File: config.mk
export PLATFORM = ihp-sg13g2
export DESIGN_NAME = fproc_arbiter_flat
export DESIGN_NICKNAME = d
export VERILOG_FILES = /design/src/rtl/fproc_pkg.sv /design/src/rtl/fproc_arbiter_if.sv /design/src/rtl/fproc_arbiter_rr_arbiter.sv /design/src/rtl/fproc_arbiter.sv /design/src/flat_wrapper.sv
export SDC_FILE = /design/constraint.sdc
export NUM_CORES = 1
export LEC_CHECK = 0
export BUFFER_PORTS_ARGS = -buffer_cell sg13g2_buf_2
export CELL_PAD_IN_SITES_DETAIL_PLACEMENT = 2
export CELL_PAD_IN_SITES_GLOBAL_PLACEMENT = 2
export CORE_ASPECT_RATIO = 1.75
export CORE_UTILIZATION = 36
export CTS_CLUSTER_SIZE = 5
export DETAILED_ROUTE_END_ITERATION = 6
export MAX_ROUTING_LAYER = Metal4
export PLACE_DENSITY = 0.87
export SYNTH_ARGS = -nofsm -noshare
export SYNTH_HDL_FRONTEND = slang
export SYNTH_SLANG_ARGS = --single-unit
File: constraint.sdc
create_clock -name clk -period 1.7 [get_ports clk]
set_input_delay 0.085 -clock clk [delete_from_list [all_inputs] [get_ports clk]]
set_output_delay 0.085 -clock clk [all_outputs]
set_load 0.01 [all_outputs]
File: src/rtl/fproc_pkg.sv
// Shared definitions for the fproc arbiter slice.
//   FPROC_ID_WIDTH : default width of a function-processor request id
//   fparb_state_t  : arbiter sequencing state (IDLE waits for a pending
//                    request, WAIT holds one issued request until it completes)
package fproc_pkg;

    localparam int FPROC_ID_WIDTH = 8;

    typedef enum logic {
        IDLE = 1'b0,
        WAIT = 1'b1
    } fparb_state_t;

endpackage

File: src/rtl/fproc_arbiter_if.sv
// Bundle of the core-side and fproc-side handshake signals of the arbiter.
//   core_enable / core_id : per-core request pulse and id (core i at [i*W+:W])
//   core_ready / core_data: per-core response pulse and held result
//   fp_enable / fp_id     : request pulse and held id towards the shared fproc
//   fp_ready / fp_data    : fproc response strobe and result
//   timeout_err           : sticky flag, set whenever a request was force-completed
// Modports: slave = arbiter view, master = view of the surrounding cores/fproc.
interface fproc_arbiter_if #(
    parameter int N_CORES        = 4,
    parameter int DATA_WIDTH     = 32,
    parameter int FPROC_ID_WIDTH = 8
);

    logic [N_CORES-1:0]                core_enable;
    logic [N_CORES*FPROC_ID_WIDTH-1:0] core_id;
    logic [N_CORES-1:0]                core_ready;
    logic [N_CORES*DATA_WIDTH-1:0]     core_data;
    logic                              fp_enable;
    logic [FPROC_ID_WIDTH-1:0]         fp_id;
    logic                              fp_ready;
    logic [DATA_WIDTH-1:0]             fp_data;
    logic                              timeout_err;

    modport slave (
        input  core_enable, core_id, fp_ready, fp_data,
        output core_ready, core_data, fp_enable, fp_id, timeout_err
    );

    modport master (
        output core_enable, core_id, fp_ready, fp_data,
        input  core_ready, core_data, fp_enable, fp_id, timeout_err
    );

endinterface

File: src/rtl/fproc_arbiter_rr_arbiter.sv
// Combinational round-robin picker.
//   req     : request vector, one bit per requester
//   ptr     : index of the requester served last
//   gnt_idx : first requesting index after ptr, wrapping (ptr+1, ptr+2, ...)
//   any     : at least one request is present (gnt_idx is meaningful only then)
// Holds no state; the pointer lives in the caller.
module rr_arbiter #(
    parameter int N = 4
) (
    input  logic [N-1:0]         req,
    input  logic [$clog2(N)-1:0] ptr,
    output logic [$clog2(N)-1:0] gnt_idx,
    output logic                 any
);

    localparam int IDX_W = $clog2(N);

    logic [IDX_W-1:0] cand;

    // The requester at ptr itself is scanned last, so whoever was just served
    // only wins again when nobody else is waiting.
    always_comb begin
        gnt_idx = ptr;
        any     = 1'b0;
        cand    = '0;
        for (int off = 1; off <= N; off++) begin
            cand = IDX_W'((int'(ptr) + off) % N);
            if (!any && req[cand]) begin
                any     = 1'b1;
                gnt_idx = cand;
            end
        end
    end

endmodule

File: src/rtl/fproc_arbiter.sv
// Shares one function-processor port among N_CORES proc cores.
// Each core's request (enable + id) is latched, requests are granted one at a
// time in round-robin order, issued to the shared fproc, and the result plus a
// one-cycle ready pulse are returned to the requesting core.
//   clk   : clock, all flops on the rising edge
//   reset : asynchronous, active-low
//   bus   : fproc_arbiter_if slave modport (core side and fproc side)
// TIMEOUT_CYCLES bounds the time spent waiting on the fproc (0 disables it);
// a forced completion returns all-ones data and sets the sticky timeout_err.
module fproc_arbiter
    import fproc_pkg::*;
#(
    parameter int N_CORES        = 4,
    parameter int DATA_WIDTH     = 32,
    parameter int FPROC_ID_WIDTH = fproc_pkg::FPROC_ID_WIDTH,
    parameter int TIMEOUT_CYCLES = 1024
) (
    input logic           clk,
    input logic           reset,
    fproc_arbiter_if.slave bus
);

    localparam int IDX_W = $clog2(N_CORES);
    localparam int CNT_W = (TIMEOUT_CYCLES > 0) ? $clog2(TIMEOUT_CYCLES + 1) : 1;
    localparam logic [IDX_W-1:0] LAST_CORE = IDX_W'(N_CORES - 1);

    fparb_state_t                  state, state_next;
    logic [IDX_W-1:0]              grant, grant_next;
    logic [IDX_W-1:0]              rr_ptr, rr_ptr_next;
    logic [CNT_W-1:0]              tmo_cnt, tmo_cnt_next;
    logic [N_CORES-1:0]            pend, pend_clr, capture;
    logic [FPROC_ID_WIDTH-1:0]     pend_id [N_CORES];

    logic                          fp_enable_q, fp_enable_next;
    logic [FPROC_ID_WIDTH-1:0]     fp_id_q, fp_id_next;
    logic [N_CORES-1:0]            core_ready_q, core_ready_next;
    logic [N_CORES*DATA_WIDTH-1:0] core_data_q;
    logic                          timeout_err_q;

    logic                          resp_fire;
    logic [DATA_WIDTH-1:0]         resp_data;
    logic                          timeout_hit, timeout_set;
    logic [IDX_W-1:0]              arb_idx;
    logic                          arb_any;

    rr_arbiter #(.N(N_CORES)) u_rr (
        .req     (pend),
        .ptr     (rr_ptr),
        .gnt_idx (arb_idx),
        .any     (arb_any)
    );

    // The counter starts at zero in the first WAIT cycle, so a match against
    // TIMEOUT_CYCLES-1 ends the wait after exactly TIMEOUT_CYCLES WAIT cycles.
    assign timeout_hit = (TIMEOUT_CYCLES > 0) && (tmo_cnt == CNT_W'(TIMEOUT_CYCLES - 1));

    // A completing core that re-requests on the same edge keeps its new request.
    assign capture = bus.core_enable & (~pend | pend_clr);

    always_comb begin
        state_next      = state;
        grant_next      = grant;
        rr_ptr_next     = rr_ptr;
        tmo_cnt_next    = tmo_cnt;
        fp_enable_next  = 1'b0;
        fp_id_next      = fp_id_q;
        core_ready_next = '0;
        pend_clr        = '0;
        resp_fire       = 1'b0;
        resp_data       = bus.fp_data;
        timeout_set     = 1'b0;
        case (state)
            IDLE: begin
                if (arb_any) begin
                    state_next     = WAIT;
                    grant_next     = arb_idx;
                    fp_enable_next = 1'b1;
                    fp_id_next     = pend_id[arb_idx];
                    tmo_cnt_next   = '0;
                end
            end
            WAIT: begin
                // A real response beats a timeout falling on the same cycle.
                if (bus.fp_ready) begin
                    resp_fire = 1'b1;
                end else if (timeout_hit) begin
                    resp_fire   = 1'b1;
                    resp_data   = '1;
                    timeout_set = 1'b1;
                end else begin
                    tmo_cnt_next = tmo_cnt + CNT_W'(1);
                end
                if (resp_fire) begin
                    state_next             = IDLE;
                    core_ready_next[grant] = 1'b1;
                    pend_clr[grant]        = 1'b1;
                    rr_ptr_next            = grant;
                end
            end
        endcase
    end

    always_ff @(posedge clk or negedge reset) begin
        if (!reset) begin
            state         <= IDLE;
            grant         <= '0;
            rr_ptr        <= LAST_CORE;
            tmo_cnt       <= '0;
            fp_enable_q   <= 1'b0;
            fp_id_q       <= '0;
            core_ready_q  <= '0;
            timeout_err_q <= 1'b0;
        end else begin
            state         <= state_next;
            grant         <= grant_next;
            rr_ptr        <= rr_ptr_next;
            tmo_cnt       <= tmo_cnt_next;
            fp_enable_q   <= fp_enable_next;
            fp_id_q       <= fp_id_next;
            core_ready_q  <= core_ready_next;
            timeout_err_q <= timeout_err_q | timeout_set;
        end
    end

    always_ff @(posedge clk or negedge reset) begin
        if (!reset) begin
            pend <= '0;
            for (int i = 0; i < N_CORES; i++) begin
                pend_id[i] <= '0;
            end
        end else begin
            pend <= (pend & ~pend_clr) | capture;
            for (int i = 0; i < N_CORES; i++) begin
                if (capture[i]) begin
                    pend_id[i] <= bus.core_id[i*FPROC_ID_WIDTH +: FPROC_ID_WIDTH];
                end
            end
        end
    end

    // Each core's result is held until that core's next completion.
    always_ff @(posedge clk or negedge reset) begin
        if (!reset) begin
            core_data_q <= '0;
        end else if (resp_fire) begin
            core_data_q[int'(grant)*DATA_WIDTH +: DATA_WIDTH] <= resp_data;
        end
    end

    assign bus.fp_enable   = fp_enable_q;
    assign bus.fp_id       = fp_id_q;
    assign bus.core_ready  = core_ready_q;
    assign bus.core_data   = core_data_q;
    assign bus.timeout_err = timeout_err_q;

endmodule
File: src/flat_wrapper.sv
// flat-port wrapper written by rule: the top's interface ports become plain ports
module fproc_arbiter_flat import fproc_pkg::*;
#(
    parameter int N_CORES        = 4,
    parameter int DATA_WIDTH     = 32,
    parameter int FPROC_ID_WIDTH = fproc_pkg::FPROC_ID_WIDTH,
    parameter int TIMEOUT_CYCLES = 1024
)
  (clk, reset, bus_core_enable, bus_core_id, bus_fp_ready, bus_fp_data, bus_core_ready, bus_core_data, bus_fp_enable, bus_fp_id, bus_timeout_err);
  fproc_arbiter_if #(.N_CORES(N_CORES), .DATA_WIDTH(DATA_WIDTH), .FPROC_ID_WIDTH(FPROC_ID_WIDTH)) bus_i ();
  input logic clk;
  input logic reset;
  input wire logic [$bits(bus_i.core_enable)-1:0] bus_core_enable;
  input wire logic [$bits(bus_i.core_id)-1:0] bus_core_id;
  input wire logic [$bits(bus_i.fp_ready)-1:0] bus_fp_ready;
  input wire logic [$bits(bus_i.fp_data)-1:0] bus_fp_data;
  output wire logic [$bits(bus_i.core_ready)-1:0] bus_core_ready;
  output wire logic [$bits(bus_i.core_data)-1:0] bus_core_data;
  output wire logic [$bits(bus_i.fp_enable)-1:0] bus_fp_enable;
  output wire logic [$bits(bus_i.fp_id)-1:0] bus_fp_id;
  output wire logic [$bits(bus_i.timeout_err)-1:0] bus_timeout_err;
  assign bus_i.core_enable = bus_core_enable;
  assign bus_i.core_id = bus_core_id;
  assign bus_i.fp_ready = bus_fp_ready;
  assign bus_i.fp_data = bus_fp_data;
  assign bus_core_ready = bus_i.core_ready;
  assign bus_core_data = bus_i.core_data;
  assign bus_fp_enable = bus_i.fp_enable;
  assign bus_fp_id = bus_i.fp_id;
  assign bus_timeout_err = bus_i.timeout_err;
  fproc_arbiter #(.N_CORES(N_CORES), .DATA_WIDTH(DATA_WIDTH), .FPROC_ID_WIDTH(FPROC_ID_WIDTH), .TIMEOUT_CYCLES(TIMEOUT_CYCLES)) u_core (.clk(clk), .reset(reset), .bus(bus_i));
endmodule
### Word-level counts from Yosys, hierarchy flattened

Index checks and enable logic that the tools add are counted.

| storage, ports and cells | value |
|---|---|
| flip-flop bits (word level) | 194 |
| input bits | 71 |
| output and inout port bits | 142 |
| word-level logic and storage cells | 93 |

| cells by class | value |
|---|---|
| add/subtract/negate cells | 6 |
| magnitude comparators | 7 |
| eq/ne operators | 4 |
| shift-type cells | 2 |
| muxes and demuxes | 41 |
| bitwise operators | 9 |
| reductions and logical operators | 10 |

Operators with widths:

| cell | count |
|---|---|
| bitwise mux 128 bit | 1 |
| variable shift 32 x 33 -> 128 bit (first input constant) | 1 |
| variable part select 32 x 33 -> 128 bit | 1 |
| 2-to-1 mux 32 bit | 3 |
| 2-to-1 mux 11 bit | 3 |
| negation 7 -> 33 bit | 1 |
| case mux 11 bit (2 select lines) | 1 |
| 2-to-1 mux 1 bit | 18 |
| binary-select mux 8 bit (select 2 bit) | 1 |
| 2-to-1 mux 8 bit | 2 |
| less-than comparator 2 x 3 -> 1 bit (second input constant) | 5 |
| adder 11 x 1 -> 11 bit (second input constant) | 1 |
| equality test 11 x 10 -> 1 bit (second input constant) | 1 |
| AND 4 bit | 2 |
| binary-select mux 1 bit (select 2 bit) | 4 |
| 2-to-1 mux 2 bit | 4 |
| 2-to-1 mux 4 bit | 2 |
| inverter 4 bit | 2 |
| bitwise OR 4 bit | 2 |
| adder 2 x 1 -> 2 bit (second input constant) | 2 |
| adder 2 bit (second input constant) | 2 |
| logical AND 1 bit | 4 |
| != test 2 bit (second input constant) | 2 |
| AND reduction 2 bit | 2 |
| other kinds (10) | 12 |

### Depth between registers and ports, before layout

Gate-level depths: netlist of the first run.

| logic depth | value |
|---|---|
| depth after elaboration | 17 |
| depth in mapped cells | 9 |
| gate-level depth less buffers | 6 |

### By module

A second synthesis of the first run with hierarchy kept.

| second synthesis, totals | value |
|---|---|
| cell total of the unflattened synthesis | 702 |
| area, all modules | 14474.0 µm² |

Modules (own cells, without submodules):

| module | times used | cells an instance | area each (µm²) |
|---|---|---|---|
| fproc_arbiter | 1 | 687 | 14321.7 |
| rr_arbiter | 1 | 15 | 152.4 |

### Worst setup path before layout of the first run

OpenSTA, ideal clock, no wires.

| timing | value |
|---|---|
| path kind | register -> register |
| start | register u_core.tmo_cnt[5] |
| end | register u_core.core_data_q[100] (netlist: u_core.bus.core_data[100]) |
| library setup time | 0.121 ns |
| arrival | 1.217 ns |
| data required time | 1.579 ns |
| path slack | 0.362 ns |
| cell stages (with the launch flop) | 10 |
| path buffers | 4 |
| clock period less this slack | 1.338 ns |
| cell sequence | dfrbpq_1 > nand4_1 > or4_1 > buf_4 > o21ai_1 > buf_4 > nand3_1 > buf_4 > buf_16 > a21oi_2 |

| on the way | value |
|---|---|
| word-level cells in the longest chain between the ends | 6 |

Ends and longest elaborated chain:

| item | line | text |
|---|---|---|
| from (decl) | fproc_arbiter.sv:30 | `logic [CNT_W-1:0] tmo_cnt, tmo_cnt_next;` |
| from (signal assigned) | fproc_arbiter.sv:117 | `tmo_cnt <= tmo_cnt_next;` |
| equality test 11 x 10 -> 1 bit (*) | fproc_arbiter.sv:55 | `assign timeout_hit = (TIMEOUT_CYCLES > 0) && (tmo_cnt == CNT_W'(TIMEOUT_CYCLES - 1));` |
| 2-to-1 mux 32 bit | fproc_arbiter.sv:86 | `end else if (timeout_hit) begin` |
| 2-to-1 mux 32 bit | fproc_arbiter.sv:84 | `if (bus.fp_ready) begin` |
| 2-to-1 mux 32 bit | fproc_arbiter.sv:72 | `case (state)` |
| variable part select 32 x 33 -> 128 bit | fproc_arbiter.sv:146 | `core_data_q[int'(grant)*DATA_WIDTH +: DATA_WIDTH] <= resp_data;` |
| bitwise mux 128 bit | fproc_arbiter.sv:146 |  |
| to (signal, indexed assignment) | fproc_arbiter.sv:146 |  |
| to (decl) | fproc_arbiter.sv:37 | `logic [N_CORES*DATA_WIDTH-1:0] core_data_q;` |

Mark *: on every way between the ends. The rest lies on a longest branch, timed or not. The select of a mux whose other input is x is not followed.
A chain may end at the register's enable or synchronous reset.

### Worst setup path in the final report of the first run

| timing | value |
|---|---|
| start | register u_core.tmo_cnt[1] |
| end | register u_core.core_data_q[86] (netlist: u_core.bus.core_data[86]) |

The elaborated chain is that of the path after synthesis.

==> report_table.html, run 1 <==
<table>
<tr><th>Metric</th><th>Value</th></tr>
<tr><th colspan="2">CTS</th></tr>
<tr><td>CTS Root Cell</td><td>buf_8</td></tr>
<tr><td>Clk sinks</td><td>between 150 and 200</td></tr>
<tr><td>Number of buffers inserted during clock tree synthesis</td><td>a little under 50</td></tr>
<tr><td>TritonCTS clock tree</td><td>done</td></tr>
<tr><td>Clock tree buffer depth</td><td>3</td></tr>
<tr><td>Later-pin clock latency in the skew report</td><td>between 0.3 and 0.4 ns</td></tr>
<tr><td>H-tree level count</td><td>5</td></tr>
<tr><td>Clock slew at the register clock pins of the worst setup and hold paths</td><td>about 0.030 ns</td></tr>
<tr><th colspan="2">Final layout</th></tr>
<tr><td>Area occupied by registers</td><td>~9500 um2</td></tr>
<tr><td>Leading cell types in the layout, fill and taps excluded</td><td>buf_2, dfrbpq_1, inv_1, nor2_1, a21oi_1</td></tr>
<tr><td>Final Util</td><td>a little under half</td></tr>
<tr><td>Post-route cell area</td><td>20700 um2</td></tr>
<tr><td>Diodes inserted</td><td>0</td></tr>
<tr><td>Area growth from synthesis to final layout</td><td>30.7%</td></tr>
<tr><td>Count of fill cells added during filler insertion</td><td>around 2700</td></tr>
<tr><td>Final-stage net count</td><td>about 1400</td></tr>
<tr><td>Fraction of final layout cells sized beyond drive strength 1</td><td>roughly a quarter</td></tr>
<tr><td>Most common library cell in the layout ignoring fill and taps</td><td>buf_2</td></tr>
<tr><td>Area of combinational cells with multiple inputs</td><td>just under 5000 um2</td></tr>
<tr><th colspan="2">Pwr</th></tr>
<tr><td>Worst IR drop on VDD</td><td>between 9 and 10 mV</td></tr>
<tr><td>Leakage Power</td><td>1570 nW</td></tr>
<tr><td>Power density cells</td><td>885 nW/um2</td></tr>
<tr><th colspan="2">Timing</th></tr>
<tr><td>Rel. slew slack</td><td>84.4%</td></tr>
<tr><td>Post-route setup TNS</td><td>0 ns</td></tr>
<tr><td>Final Max Tran Viols</td><td>0</td></tr>
<tr><td>Final worst setup slack</td><td>between 0.1 and 0.15 ns</td></tr>
<tr><td>Final period demand of the worst path</td><td>~1.6 ns</td></tr>
<tr><td>Worst hold margin</td><td>about 0.27 ns</td></tr>
<tr><td>Setup violation total in the final timing report</td><td>0</td></tr>
<tr><td>Final Hold Viols</td><td>0</td></tr>
<tr><td>Worst clock skew</td><td>0.0113 ns</td></tr>
<tr><td>Final Cycle Share</td><td>a little over nine tenths</td></tr>
<tr><td>Max-fanout violation count</td><td>1</td></tr>
<tr><td>Actual slew at the worst max-slew pin</td><td>0.391 ns</td></tr>
<tr><td>Timing-limited maximum frequency</td><td>627 MHz</td></tr>
<tr><th colspan="2">Floorplanning</th></tr>
<tr><td>Die area</td><td>60600 um2</td></tr>
<tr><td>Rows</td><td>73</td></tr>
<tr><td>Die W</td><td>a little under 200 um</td></tr>
<tr><td>Tapcells inserted</td><td>0</td></tr>
<tr><td>Height of the die</td><td>~310 um</td></tr>
<tr><td>Core Box Area</td><td>approximately 44000 um2</td></tr>
<tr><td>Initial core utilization</td><td>36.3%</td></tr>
<tr><td>Top-Level Pins</td><td>between 200 and 250</td></tr>
<tr><th colspan="2">Detailed routing</th></tr>
<tr><td>DRC violations left</td><td>0</td></tr>
<tr><td>Metal3 WL post-DR</td><td>around 17000 um</td></tr>
<tr><td>Routed length per instance</td><td>between 30 and 40 um</td></tr>
<tr><td>Drt initial violations</td><td>477</td></tr>
<tr><td>Metal2 Wirelength</td><td>28400 um</td></tr>
<tr><td>Vias after detailed routing</td><td>just under 8000</td></tr>
<tr><td>Final wirelength</td><td>between 40000 and 50000 um</td></tr>
<tr><td>Antenna violation net count after detailed routing</td><td>0</td></tr>
<tr><td>DR pass1 iterations</td><td>5</td></tr>
<tr><td>Wire length on Metal4</td><td>around 2200 um</td></tr>
<tr><td>Vias per inst</td><td>a little over 6</td></tr>
<tr><th colspan="2">Placement</th></tr>
<tr><td>HPWL after detailed placement</td><td>between 30000 and 40000 um</td></tr>
<tr><td>Worst setup slack before clock tree synthesis</td><td>between 0.06 and 0.07 ns</td></tr>
<tr><td>Final GP Congestion</td><td>around 0.66</td></tr>
<tr><td>Placement Cell Area</td><td>roughly 18000 um2</td></tr>
<tr><td>Quantity of I/O buffers inserted on ports</td><td>212</td></tr>
<tr><th colspan="2">Worst hold path</th></tr>
<tr><td>Hold wc startpoint</td><td>bus_core_id[20]</td></tr>
<tr><td>Endpoint with the worst hold slack</td><td>u_core.pend_id[12]</td></tr>
<tr><td>Worst hold path cell count</td><td>3</td></tr>
<tr><td>Worst Hold Class</td><td>primary input to flip-flop</td></tr>
<tr><th colspan="2">Run</th></tr>
<tr><td>Max Cap Viol</td><td>0</td></tr>
<tr><th colspan="2">Logic synthesis</th></tr>
<tr><td>Post-synth net total</td><td>around 970</td></tr>
<tr><td>Mapped Cells</td><td>~900</td></tr>
<tr><td>Synthesis warning total</td><td>1</td></tr>
<tr><td>Post-synthesis xor/xnor area fraction</td><td>0.366%</td></tr>
<tr><td>Flop and latch count out of synthesis</td><td>just under 200</td></tr>
<tr><td>Share of cell area taken by muxes after synthesis</td><td>3.77%</td></tr>
<tr><td>Share of the yosys chip area belonging to registers</td><td>around 60%</td></tr>
<tr><td>Post-synthesis instance area</td><td>15900 um2</td></tr>
<tr><td>Dominant combinational cell family by area after synthesis</td><td>simple AND/OR/NAND/NOR gates</td></tr>
<tr><td>Simple-Gate Fraction of Synth Area</td><td>14.7%</td></tr>
<tr><td>Compound-gate portion of the synthesized area</td><td>about an eighth</td></tr>
<tr><td>Post-synth cell types</td><td>27</td></tr>
<tr><td>Per-instance average area after synthesis</td><td>about 18 um2</td></tr>
<tr><th colspan="2">Setup path</th></tr>
<tr><td>Critical Path Start Type</td><td>flip-flop</td></tr>
<tr><td>Crit path max fanout</td><td>6</td></tr>
<tr><td>Critical path data required time</td><td>1.95 ns</td></tr>
<tr><td>Worst path arrival time</td><td>between 1.5 and 2 ns</td></tr>
<tr><td>Worst flop-to-flop path startpoint</td><td>u_core.tmo_cnt[1]</td></tr>
<tr><td>Count of cells along the worst register-to-register path</td><td>8</td></tr>
<tr><td>R2R setup slack</td><td>~0.11 ns</td></tr>
<tr><td>Critical register-to-register path endpoint</td><td>u_core.bus.core_data[86]</td></tr>
<tr><td>Critical path class</td><td>flip-flop to flip-flop</td></tr>
<tr><td>Type of destination of the critical path</td><td>flip-flop</td></tr>
<tr><th colspan="2">GRT</th></tr>
<tr><td>Pin count of the biggest net entering global routing</td><td>17</td></tr>
<tr><td>Global routing usage summed across all routing layers</td><td>between 10% and 20%</td></tr>
<tr><td>Number of antenna violations at the first check in global routing</td><td>0</td></tr>
<tr><td>First-pass GRT wire length</td><td>69700 um</td></tr>
<tr><td>GRT overflow</td><td>0</td></tr>
<tr><td>Number of global-route vias before repair</td><td>about 8400</td></tr>
<tr><th colspan="2">Outcome</th></tr>
<tr><td>Status</td><td>complete, but fails checks</td></tr>
<tr><td>Violations in the final reports</td><td>max-fanout violations</td></tr>
</table>
==> how the worst max path moves through the flow <==
stage                      startpoint                   endpoint  slack [ns]  depth (start not counted)
floorplan           u_core.tmo_cnt[5]  u_core.bus.core_data[100]        0.36                          9
global placement    u_core.tmo_cnt[1]   u_core.bus.core_data[97]        0.15                          7
detailed placement  u_core.tmo_cnt[5]   u_core.bus.core_data[14]        0.07                          7
CTS                 u_core.tmo_cnt[5]   u_core.bus.core_data[97]        0.08                          7
global route        u_core.tmo_cnt[1]   u_core.bus.core_data[95]       -0.05                          8
finish              u_core.tmo_cnt[1]   u_core.bus.core_data[86]        0.11                          8
==> registers in the layout, indices dropped and copies added (netlist names) <==
name                    count
u_core.pend                 4
u_core.bus.timeout_err      1
u_core.pend_id             32
u_core.rr_ptr               2
u_core.bus.core_data      128
u_core.bus.fp_enable        1
u_core.bus.core_ready       4
u_core.bus.fp_id            8
u_core.tmo_cnt             11
u_core.grant                2
u_core.state                1
==> routing by layer <==
| metal | GRT usage [%] | vias to the layer above | share of wire [%] |
|---|---|---|---|
| Metal5 | - | - | 0 |
| Metal3 | 12.8 | 175 | 36 |
| Metal1 | - | 3837 | - |
| Metal2 | 28.9 | 3854 | 59 |
| Metal4 | 1.18 | 0 | 4.7 |
==> what timing repair did <==
| item | in CTS | in global routing |
|---|---|---|
| hold endpoints to repair | 166 | 0 |
| resized for setup | 0 | 2 |
| setup endpoints to repair | 0 | 93 |
| hold buffers | 70 | 0 |
| setup buffers | 0 | 10 |
==> where the power goes <==
part / total [mW] / internal [mW] / switching [mW]
Combinational: 4.34 / 1.95 / 2.39
Sequential: 9.74 / 8.82 / 0.923
Clock: 4.27 / 2.80 / 1.47
==> cells in the mapped netlist <==
library cell | count | area share [%]
a21o_1 | 6 | 0.48
nor3_1 | 6 | 0.34
buf_2 | 11 | 0.63
nand2_1 | 41 | 1.9
buf_16 | 3 | 0.86
a21oi_1 | 116 | 6.6
xnor2_1 | 4 | 0.37
or2_1 | 3 | 0.17
inv_2 | 1 | 0.046
mux2_1 | 33 | 3.8
dfrbpq_1 | 194 | 60
a22oi_1 | 4 | 0.27
nor2_1 | 140 | 6.4
or4_1 | 1 | 0.091
o21ai_1 | 32 | 1.8
nand3b_1 | 8 | 0.64
nand3_1 | 12 | 0.69
a21oi_2 | 30 | 2.7
nor4_1 | 4 | 0.27
and2_1 | 15 | 0.86
and3_1 | 2 | 0.16
buf_1 | 23 | 1.1
nor2b_1 | 12 | 0.69
nand4_1 | 18 | 1.2
inv_1 | 140 | 4.8
buf_4 | 21 | 1.9
or3_1 | 16 | 1.3
==> logic make-up (layout without fill, tap and decap cells) <==
| kind of cell | Yosys count | count (layout) |
|---|---|---|
| and+or+nand+nor | 278 | 278 |
| muxes | 33 | 33 |
| buffers and inverters | 199 | 598 |
| xor gates and xnor gates | 4 | 4 |
| DFF | 194 | 194 |
| AOI/OAI and AO/OA | 188 | 188 |
==> cell type report <==
cell class | instances | share of cell area [%]
timing repair buffer | 406 | 19.5
clock buffer | 49 | 7.25
sequential | 194 | 45.8
clock inverter | 2 | 0.0525
multi-input combinational | 503 | 23.6
inverter | 141 | 3.71
==> stage by stage <==
step                      std cells  total power, mW
final                          1295             18.4
after global routing           1295             19.2
after CTS                      1285             18.3
after detailed placement       1164             13.9
after global placement         1164             13.6
after floorplan                 896             11.5
==> worst max-delay path, stage by stage, from the launching register on <==
cell and delay, ns:
dfrbpq_1 0.23, nand3_1 0.15, or4_1 0.29, o21ai_1 0.21, buf_1 0.12, nand2_1 0.07
buf_2 0.15, buf_1 0.14, a21oi_1 0.10
No activity file was read; power rests on OpenSTA's default activity.
==> run 2, diff against run 1 <==
CORE_ASPECT_RATIO = 0.8   (was 1.75)
==> run 2 against run 1 <==
The run still ends with max-fanout violations unresolved. Critical path depth up 1. Via count decreased by 3.1%. Sequential power about the same. Die area down 0.81%. Sequential cell count is the same. Setup slack got worse by 0.015 ns. Clock skew about the same. Global-route usage about the same. Register-to-register slack got worse by 0.02 ns.
==> report_table.html, run 2 (same netlist as run 1, synthesis figures left out) <==
<table>
<tr><th>Metric</th><th>Value</th></tr>
<tr><th colspan="2">Setup path</th></tr>
<tr><td>Worst path arrival time</td><td>1.85 ns (was 1.84 ns)</td></tr>
<tr><td>Critical Path Start Type</td><td>flip-flop (unchanged)</td></tr>
<tr><td>Crit path max fanout</td><td>8 (was 6)</td></tr>
<tr><td>R2R setup slack</td><td>0.09 ns (was 0.11 ns)</td></tr>
<tr><td>Worst flop-to-flop path startpoint</td><td>u_core.tmo_cnt[5] (was u_core.tmo_cnt[1])</td></tr>
<tr><td>Critical path data required time</td><td>1.94 ns (was 1.95 ns)</td></tr>
<tr><td>Type of destination of the critical path</td><td>flip-flop (unchanged)</td></tr>
<tr><td>Critical register-to-register path endpoint</td><td>u_core.bus.core_data[38] (was u_core.bus.core_data[86])</td></tr>
<tr><td>Count of cells along the worst register-to-register path</td><td>9 (was 8)</td></tr>
<tr><td>Critical path class</td><td>flip-flop to flip-flop (unchanged)</td></tr>
<tr><th colspan="2">Timing</th></tr>
<tr><td>Final worst setup slack</td><td>0.0909 ns (was 0.106 ns)</td></tr>
<tr><td>Rel. slew slack</td><td>85.9% (was 84.4%)</td></tr>
<tr><td>Final Hold Viols</td><td>0 (unchanged)</td></tr>
<tr><td>Final period demand of the worst path</td><td>1.61 ns (was 1.59 ns)</td></tr>
<tr><td>Timing-limited maximum frequency</td><td>621 MHz (was 627 MHz)</td></tr>
<tr><td>Actual slew at the worst max-slew pin</td><td>0.354 ns (was 0.391 ns)</td></tr>
<tr><td>Worst clock skew</td><td>0.0109 ns (was 0.0113 ns)</td></tr>
<tr><td>Final Cycle Share</td><td>94.7% (was 93.8%)</td></tr>
<tr><td>Final Max Tran Viols</td><td>0 (unchanged)</td></tr>
<tr><td>Max-fanout violation count</td><td>1 (unchanged)</td></tr>
<tr><td>Post-route setup TNS</td><td>0 ns (unchanged)</td></tr>
<tr><td>Setup violation total in the final timing report</td><td>0 (unchanged)</td></tr>
<tr><th colspan="2">CTS</th></tr>
<tr><td>Clock slew at the register clock pins of the worst setup and hold paths</td><td>0.03 ns (about the same)</td></tr>
<tr><td>Clk sinks</td><td>194 (unchanged)</td></tr>
<tr><td>Later-pin clock latency in the skew report</td><td>0.38 ns (about the same)</td></tr>
<tr><td>Clock tree buffer depth</td><td>3 (unchanged)</td></tr>
<tr><td>H-tree level count</td><td>5 (unchanged)</td></tr>
<tr><td>CTS Root Cell</td><td>buf_8 (unchanged)</td></tr>
<tr><td>Number of buffers inserted during clock tree synthesis</td><td>49 (unchanged)</td></tr>
<tr><td>TritonCTS clock tree</td><td>done (unchanged)</td></tr>
<tr><th colspan="2">Placement</th></tr>
<tr><td>HPWL after detailed placement</td><td>32800 um (was 33900 um)</td></tr>
<tr><td># placed instances</td><td>1154 (was 1164)</td></tr>
<tr><td>Final GP Congestion</td><td>0.692 (was 0.664)</td></tr>
<tr><td>Quantity of I/O buffers inserted on ports</td><td>212 (unchanged)</td></tr>
<tr><td>Placement Cell Area</td><td>17900 um2 (was 18000 um2)</td></tr>
<tr><td>Worst setup slack before clock tree synthesis</td><td>0.0176 ns (was 0.0654 ns)</td></tr>
<tr><th colspan="2">Final layout</th></tr>
<tr><td>Post-route cell area</td><td>20600 um2 (was 20700 um2)</td></tr>
<tr><td>Final cell count without fillers</td><td>1279 (was 1295)</td></tr>
<tr><td>Count of fill cells added during filler insertion</td><td>2731 (unchanged)</td></tr>
<tr><td>Area growth from synthesis to final layout</td><td>30.1% (was 30.7%)</td></tr>
<tr><td>Final-stage net count</td><td>1350 (was 1366)</td></tr>
<tr><td>Flip-flop count of the largest register after layout</td><td>128 (unchanged)</td></tr>
<tr><td>Leading cell types in the layout, fill and taps excluded</td><td>buf_2, dfrbpq_1, inv_1, nor2_1, a21oi_1 (unchanged)</td></tr>
<tr><td>Fraction of final layout cells sized beyond drive strength 1</td><td>24.9% (was 24.3%)</td></tr>
<tr><td>Diodes inserted</td><td>0 (unchanged)</td></tr>
<tr><td>Final Util</td><td>47.6% (was 47.4%)</td></tr>
<tr><td>Most common library cell in the layout ignoring fill and taps</td><td>buf_2 (unchanged)</td></tr>
<tr><th colspan="2">GRT</th></tr>
<tr><td>Pin count of the biggest net entering global routing</td><td>17 (unchanged)</td></tr>
<tr><td>First-pass GRT wire length</td><td>69300 um (was 69700 um)</td></tr>
<tr><td>Number of antenna violations at the first check in global routing</td><td>0 (unchanged)</td></tr>
<tr><td>GRT overflow</td><td>0 (unchanged)</td></tr>
<tr><td>Global routing usage summed across all routing layers</td><td>14.2% (about the same)</td></tr>
<tr><td>Number of global-route vias before repair</td><td>8413 (was 8443)</td></tr>
<tr><th colspan="2">Pwr</th></tr>
<tr><td>Worst IR drop on VDD</td><td>9.98 mV (was 9.63 mV)</td></tr>
<tr><td>Leakage Power</td><td>1550 nW (was 1570 nW)</td></tr>
<tr><td>Power density cells</td><td>888 nW/um2 (was 885 nW/um2)</td></tr>
<tr><th colspan="2">Worst hold path</th></tr>
<tr><td>Endpoint with the worst hold slack</td><td>u_core.pend_id[3] (was u_core.pend_id[12])</td></tr>
<tr><td>Worst hold path cell count</td><td>3 (unchanged)</td></tr>
<tr><td>Worst Hold Class</td><td>primary input to flip-flop (unchanged)</td></tr>
<tr><td>Hold wc startpoint</td><td>bus_core_id[27] (was bus_core_id[20])</td></tr>
<tr><th colspan="2">Detailed routing</th></tr>
<tr><td>Vias per inst</td><td>5.96 (was 6.07)</td></tr>
<tr><td>Antenna violation net count after detailed routing</td><td>0 (unchanged)</td></tr>
<tr><td>DR pass1 iterations</td><td>4 (was 5)</td></tr>
<tr><td>Final wirelength</td><td>46200 um (was 47700 um)</td></tr>
<tr><td>Drt initial violations</td><td>359 (was 477)</td></tr>
<tr><td>Vias after detailed routing</td><td>7624 (was 7866)</td></tr>
<tr><td>Routed length per instance</td><td>36.1 um (was 36.8 um)</td></tr>
<tr><td>DRC violations left</td><td>0 (unchanged)</td></tr>
<tr><th colspan="2">Floorplanning</th></tr>
<tr><td>Die W</td><td>270 um (was 194 um)</td></tr>
<tr><td>Rows</td><td>49 (was 73)</td></tr>
<tr><td>Height of the die</td><td>223 um (was 313 um)</td></tr>
<tr><td>Initial core utilization</td><td>36.6% (was 36.3%)</td></tr>
<tr><td>Die area</td><td>60100 um2 (was 60600 um2)</td></tr>
<tr><td>Tapcells inserted</td><td>0 (unchanged)</td></tr>
<tr><td>Top-Level Pins</td><td>213 (unchanged)</td></tr>
<tr><td>Core Box Area</td><td>43400 um2 (was 43700 um2)</td></tr>
<tr><th colspan="2">Outcome</th></tr>
<tr><td>Violations in the final reports</td><td>max-fanout violations (unchanged)</td></tr>
<tr><td>Status</td><td>complete, but fails checks (unchanged)</td></tr>
<tr><th colspan="2">Run</th></tr>
<tr><td>Max Cap Viol</td><td>0 (unchanged)</td></tr>
</table>
[run 2: worst max-delay path by stage]
stage	startpoint	to	slack (ns)	cells past startpoint
after floorplan	u_core.tmo_cnt[5]	u_core.bus.core_data[100]	0.36	9
after global placement	u_core.tmo_cnt[5]	u_core.bus.core_data[3]	0.17	7
after detailed placement	u_core.tmo_cnt[5]	u_core.bus.core_data[93]	0.02	8
after CTS	u_core.tmo_cnt[5]	u_core.pend_id[19]	0.1	7
after global routing	u_core.tmo_cnt[5]	u_core.bus.core_data[38]	-0.006	9
final	u_core.tmo_cnt[5]	u_core.bus.core_data[38]	0.09	9
[run 2: metal layers]
metal	routed length, um	up-vias	track usage [%]
Metal3	18900	114	14.6
Metal5	0	-	-
Metal4	925	0	0.242
Metal2	26400	3716	27.5
Metal1	-	3794	-
[run 2: critical path, stage by stage (launching register included)]
cell and delay [ns]:
dfrbpq_1 0.24, nand4_1 0.13, buf_2 0.12, or4_1 0.21
o21ai_1 0.14, buf_2 0.13, nand2_1 0.05, buf_2 0.15
buf_1 0.17, a21oi_1 0.13
[run 2: where the power goes]
part           internal (mW)  switching [mW]
combinational           1.94            2.33
clock                   2.80            1.48
sequential              8.82           0.948
[run 2: area by class of cell]
cell class / instances / area [um2] / share of cell area [%]
Clock buffer: 49 / 1500 / 7.29
Clock inverter: 2 / 10.9 / 0.0527
Inverter: 141 / 769 / 3.73
Multi-Input combinational cell: 503 / 4890 / 23.7
Sequential cell: 194 / 9500 / 46.0
Timing Repair Buffer: 390 / 3960 / 19.2
[run 2: through the flow]
stage,total power [mW],hold slack (ns)
2_1_floorplan,11.5,0.182
3_3_place_gp,13.6,0.265
3_5_place_dp,13.9,0.271
4_1_cts,18.3,0.243
5_1_grt,19.1,0.243
6_report,18.3,0.266
[run 2: what timing repair did]
item                                   CTS  global route
pin swaps                                1             2
endpoints found under the hold margin  169             0
hold buffers                            70             0
setup buffers                            1             3
setup endpoints to repair                8            55
resized for setup                        0             3
==> run 3, diff against run 2 <==
ABC_AREA = 1   (was default)
CORE_UTILIZATION = 37   (was 36)
GPL_TIMING_DRIVEN = 0   (was default)
PLACE_DENSITY = 0.86   (was 0.87)
==> run 3 against run 2 <==
Maximum frequency grew 1.7%. Largest power group unchanged. Global-route usage down 0.84 points. The run still ends with max-fanout violations unresolved. Utilization increased by 1.9 points. Worst hold slack got worse by 0.24 ns. Critical endpoint is now u_core.bus.core_data[86]. Die area is 7.0% lower. Highest routed layer unchanged.
==> report_table.html, run 3 <==
<table>
<tr><th>Metric</th><th>Value</th></tr>
<tr><th colspan="2">Setup path</th></tr>
<tr><td>Critical path class</td><td>flip-flop to flip-flop (unchanged)</td></tr>
<tr><td>Worst path arrival time</td><td>1.83 ns (was 1.85 ns)</td></tr>
<tr><td>Critical path data required time</td><td>1.95 ns (was 1.94 ns)</td></tr>
<tr><td>Critical Path Start Type</td><td>flip-flop (unchanged)</td></tr>
<tr><td>Type of destination of the critical path</td><td>flip-flop (unchanged)</td></tr>
<tr><td>Crit path max fanout</td><td>8 (unchanged)</td></tr>
<tr><th colspan="2">GRT</th></tr>
<tr><td>Pin count of the biggest net entering global routing</td><td>17 (unchanged)</td></tr>
<tr><td>Global routing usage summed across all routing layers</td><td>13.3% (was 14.2%)</td></tr>
<tr><td>GRT overflow</td><td>0 (unchanged)</td></tr>
<tr><td>Number of global-route vias before repair</td><td>7114 (was 8413)</td></tr>
<tr><td>First-pass GRT wire length</td><td>59800 um (was 69300 um)</td></tr>
<tr><td>Number of antenna violations at the first check in global routing</td><td>0 (unchanged)</td></tr>
<tr><th colspan="2">Final layout</th></tr>
<tr><td>Diodes inserted</td><td>0 (unchanged)</td></tr>
<tr><td>Final-stage net count</td><td>1138 (was 1350)</td></tr>
<tr><td>Leading cell types in the layout, fill and taps excluded</td><td>buf_2, dfrbpq_1, mux2_1, nand2_1, buf_1 (was buf_2, dfrbpq_1, inv_1, nor2_1, a21oi_1)</td></tr>
<tr><td>Fraction of final layout cells sized beyond drive strength 1</td><td>33.5% (was 24.9%)</td></tr>
<tr><td>Most common library cell in the layout ignoring fill and taps</td><td>buf_2 (unchanged)</td></tr>
<tr><td>Count of fill cells added during filler insertion</td><td>2359 (was 2731)</td></tr>
<tr><td>Final Util</td><td>49.5% (was 47.6%)</td></tr>
<tr><td>Flip-flop count of the largest register after layout</td><td>128 (unchanged)</td></tr>
<tr><td>Area growth from synthesis to final layout</td><td>31.8% (was 30.1%)</td></tr>
<tr><th colspan="2">Timing</th></tr>
<tr><td>Max-fanout violation count</td><td>1 (unchanged)</td></tr>
<tr><td>Rel. slew slack</td><td>87.5% (was 85.9%)</td></tr>
<tr><td>Final period demand of the worst path</td><td>1.58 ns (was 1.61 ns)</td></tr>
<tr><td>Actual slew at the worst max-slew pin</td><td>0.313 ns (was 0.354 ns)</td></tr>
<tr><td>Setup violation total in the final timing report</td><td>0 (unchanged)</td></tr>
<tr><td>Worst clock skew</td><td>0.0102 ns (was 0.0109 ns)</td></tr>
<tr><td>Post-route setup TNS</td><td>0 ns (unchanged)</td></tr>
<tr><td>Final Max Tran Viols</td><td>0 (unchanged)</td></tr>
<tr><td>Timing-limited maximum frequency</td><td>632 MHz (was 621 MHz)</td></tr>
<tr><td>Final Cycle Share</td><td>93.0% (was 94.7%)</td></tr>
<tr><td>Worst hold margin</td><td>0.0235 ns (was 0.266 ns)</td></tr>
<tr><td>Final worst setup slack</td><td>0.118 ns (was 0.0909 ns)</td></tr>
<tr><td>Final Hold Viols</td><td>0 (unchanged)</td></tr>
<tr><th colspan="2">Logic synthesis</th></tr>
<tr><td>Synthesis warning total</td><td>1 (unchanged)</td></tr>
<tr><td>Flop and latch count out of synthesis</td><td>194 (unchanged)</td></tr>
<tr><td>Main synth FF type</td><td>dfrbpq_1 (unchanged)</td></tr>
<tr><td>Mapped Cells</td><td>694 (was 896)</td></tr>
<tr><td>Post-synth net total</td><td>765 (was 967)</td></tr>
<tr><td>Largest area contributor in the netlist</td><td>dfrbpq_1 (unchanged)</td></tr>
<tr><td>Post-synth cell types</td><td>28 (was 27)</td></tr>
<tr><td>Dominant cell by count in the synthesized netlist</td><td>dfrbpq_1 (unchanged)</td></tr>
<tr><td>Post-synthesis instance area</td><td>15000 um2 (was 15900 um2)</td></tr>
<tr><td>Most numerous cell types in the synthesized netlist</td><td>dfrbpq_1, mux2_1, nand2_1, nor2_1, inv_1 (was dfrbpq_1, inv_1, nor2_1, a21oi_1, nand2_1)</td></tr>
<tr><td>Main area contributors after synthesis</td><td>dfrbpq_1, mux2_1, nand2_1 (was dfrbpq_1, a21oi_1, nor2_1)</td></tr>
<tr><td>Share of the yosys chip area belonging to registers</td><td>63.5% (was 59.9%)</td></tr>
<tr><td>Area share of the leading cell type in the synthesized netlist</td><td>63.5% (was 59.9%)</td></tr>
<tr><td>Per-instance average area after synthesis</td><td>21.6 um2 (was 17.7 um2)</td></tr>
<tr><th colspan="2">Run</th></tr>
<tr><td>Max Cap Viol</td><td>0 (unchanged)</td></tr>
<tr><th colspan="2">Detailed routing</th></tr>
<tr><td>Final wirelength</td><td>40700 um (was 46200 um)</td></tr>
<tr><td>Antenna violation net count after detailed routing</td><td>0 (unchanged)</td></tr>
<tr><td>Drt initial violations</td><td>278 (was 359)</td></tr>
<tr><td>DR pass1 iterations</td><td>4 (unchanged)</td></tr>
<tr><td>Vias after detailed routing</td><td>6477 (was 7624)</td></tr>
<tr><td>DRC violations left</td><td>0 (unchanged)</td></tr>
<tr><td>Vias per inst</td><td>6.07 (was 5.96)</td></tr>
<tr><td>Routed length per instance</td><td>38.2 um (was 36.1 um)</td></tr>
<tr><th colspan="2">Outcome</th></tr>
<tr><td>Status</td><td>complete, but fails checks (unchanged)</td></tr>
<tr><td>Violations in the final reports</td><td>max-fanout violations (unchanged)</td></tr>
<tr><th colspan="2">CTS</th></tr>
<tr><td>Clk sinks</td><td>194 (unchanged)</td></tr>
<tr><td>Clock tree buffer depth</td><td>3 (unchanged)</td></tr>
<tr><td>H-tree level count</td><td>5 (unchanged)</td></tr>
<tr><td>Clock slew at the register clock pins of the worst setup and hold paths</td><td>0.03 ns (about the same)</td></tr>
<tr><td>CTS Root Cell</td><td>buf_8 (unchanged)</td></tr>
<tr><td>Later-pin clock latency in the skew report</td><td>0.37 ns (was 0.38 ns)</td></tr>
<tr><td>TritonCTS clock tree</td><td>done (unchanged)</td></tr>
<tr><td>Number of buffers inserted during clock tree synthesis</td><td>49 (unchanged)</td></tr>
<tr><th colspan="2">Floorplanning</th></tr>
<tr><td>Initial core utilization</td><td>37.5% (was 36.6%)</td></tr>
<tr><td>Rows</td><td>47 (was 49)</td></tr>
<tr><td>Height of the die</td><td>215 um (was 223 um)</td></tr>
<tr><td>Top-Level Pins</td><td>213 (unchanged)</td></tr>
<tr><td>Die area</td><td>55900 um2 (was 60100 um2)</td></tr>
<tr><td>Tapcells inserted</td><td>0 (unchanged)</td></tr>
<tr><td>Core Box Area</td><td>39900 um2 (was 43400 um2)</td></tr>
<tr><td>Die W</td><td>260 um (was 270 um)</td></tr>
<tr><th colspan="2">Worst hold path</th></tr>
<tr><td>Worst Hold Class</td><td>primary input to flip-flop (unchanged)</td></tr>
<tr><th colspan="2">Pwr</th></tr>
<tr><td>Power density cells</td><td>968 nW/um2 (was 888 nW/um2)</td></tr>
<tr><td>Worst IR drop on VDD</td><td>19.5 mV (was 9.98 mV)</td></tr>
<tr><td>Leakage Power</td><td>1410 nW (was 1550 nW)</td></tr>
<tr><td>Total chip power</td><td>19.1 mW (was 18.3 mW)</td></tr>
<tr><th colspan="2">Placement</th></tr>
<tr><td>Final GP Congestion</td><td>0.696 (was 0.692)</td></tr>
<tr><td>Quantity of I/O buffers inserted on ports</td><td>212 (unchanged)</td></tr>
<tr><td>HPWL after detailed placement</td><td>29700 um (was 32800 um)</td></tr>
<tr><td>Worst setup slack before clock tree synthesis</td><td>-0.239 ns (was 0.0176 ns)</td></tr>
</table>
run 3: changes by cell type in the layout (fill, tap and decap cells not counted), moves of 16 or more:
cell,before,now
nand2_1,41,82
nand4_1,18,2
mux2_1,33,132
nand2b_1,0,30
buf_1,83,52
nand2_2,0,22
buf_2,227,243
inv_1,142,51
a21oi_1,116,40
a21oi_2,30,2
or3_1,16,0
nor2_1,139,48
o21ai_1,32,7
dlygate4sd3_1,70,37
run 3: stage by stage:
step	instances	instance area (um2)
global placement	906	16900
finish	1067	19700
floorplan	694	15000
detailed placement	963	17300
global route	1067	19700
CTS	1054	19500
run 3: path summary, 6_finish.rpt:
path / start / to / slack, ns / depth (start not counted)
max in group asynchronous: reset / u_core.bus.core_data[38] / 0.77 / 5
max: u_core.tmo_cnt[0] / u_core.bus.core_data[86] / 0.12 / 11
min: bus_fp_data[15] / u_core.bus.core_data[15] / 0.02 / 3
min in group asynchronous: reset / u_core.pend_id[25] / 0.26 / 3
min reg2reg: u_core.bus.timeout_err / u_core.bus.timeout_err / 0.29 / 1
max reg2reg: u_core.tmo_cnt[0] / u_core.bus.core_data[86] / 0.12 / 11
run 3: kinds of logic after synthesis:
group / share of synthesized area (%)
flops: 63.5
mux: 16.0
simple gates: 12.7
compound gates: 3.16
buf+inv: 4.36
xor+xnor: 0.291
run 3: where the power goes:
part	switching, mW	internal, mW
Combinational	2.67	2.52
Sequential	0.711	8.95
Clock	1.46	2.80
Total	4.84	14.3
run 3: layer usage:
| layer | GRT usage, % | routed length, um | vias to the layer above |
|---|---|---|---|
| Metal5 | - | 0 | - |
| Metal4 | 0.167 | 653 | 0 |
| Metal3 | 14.4 | 17300 | 69 |
| Metal2 | 25.0 | 22700 | 3213 |
| Metal1 | - | - | 3195 |
run 3: what timing repair did:
item,in CTS,in global routing
endpoints found under the hold margin,36,1
setup endpoints to repair,47,154
hold buffers,36,1
resized for setup,11,41
pin swaps,4,12
setup buffers,4,13
run 3: worst max-delay path, cell delays in order, from the launching register on:
cell,delay [ns]
dfrbpq_1,0.20
nand2_2,0.05
nor2b_2,0.07
nand2_2,0.05
nor2_2,0.09
nand3_1,0.14
nand2_2,0.10
nand2_1,0.07
buf_4,0.11
buf_2,0.12
buf_1,0.24
mux2_1,0.20
run 3: cell type report:
class | count | area [um2] | share of cell area [%]
inverters | 53 | 310 | 1.57
multi-input cells | 419 | 4900 | 24.8
flip-flops and latches | 194 | 9510 | 48.2
plain buffers | 27 | 356 | 1.80
clock buffers | 49 | 1500 | 7.62
clock inverters | 2 | 10.9 | 0.0552
repair buffers | 323 | 3150 | 15.9
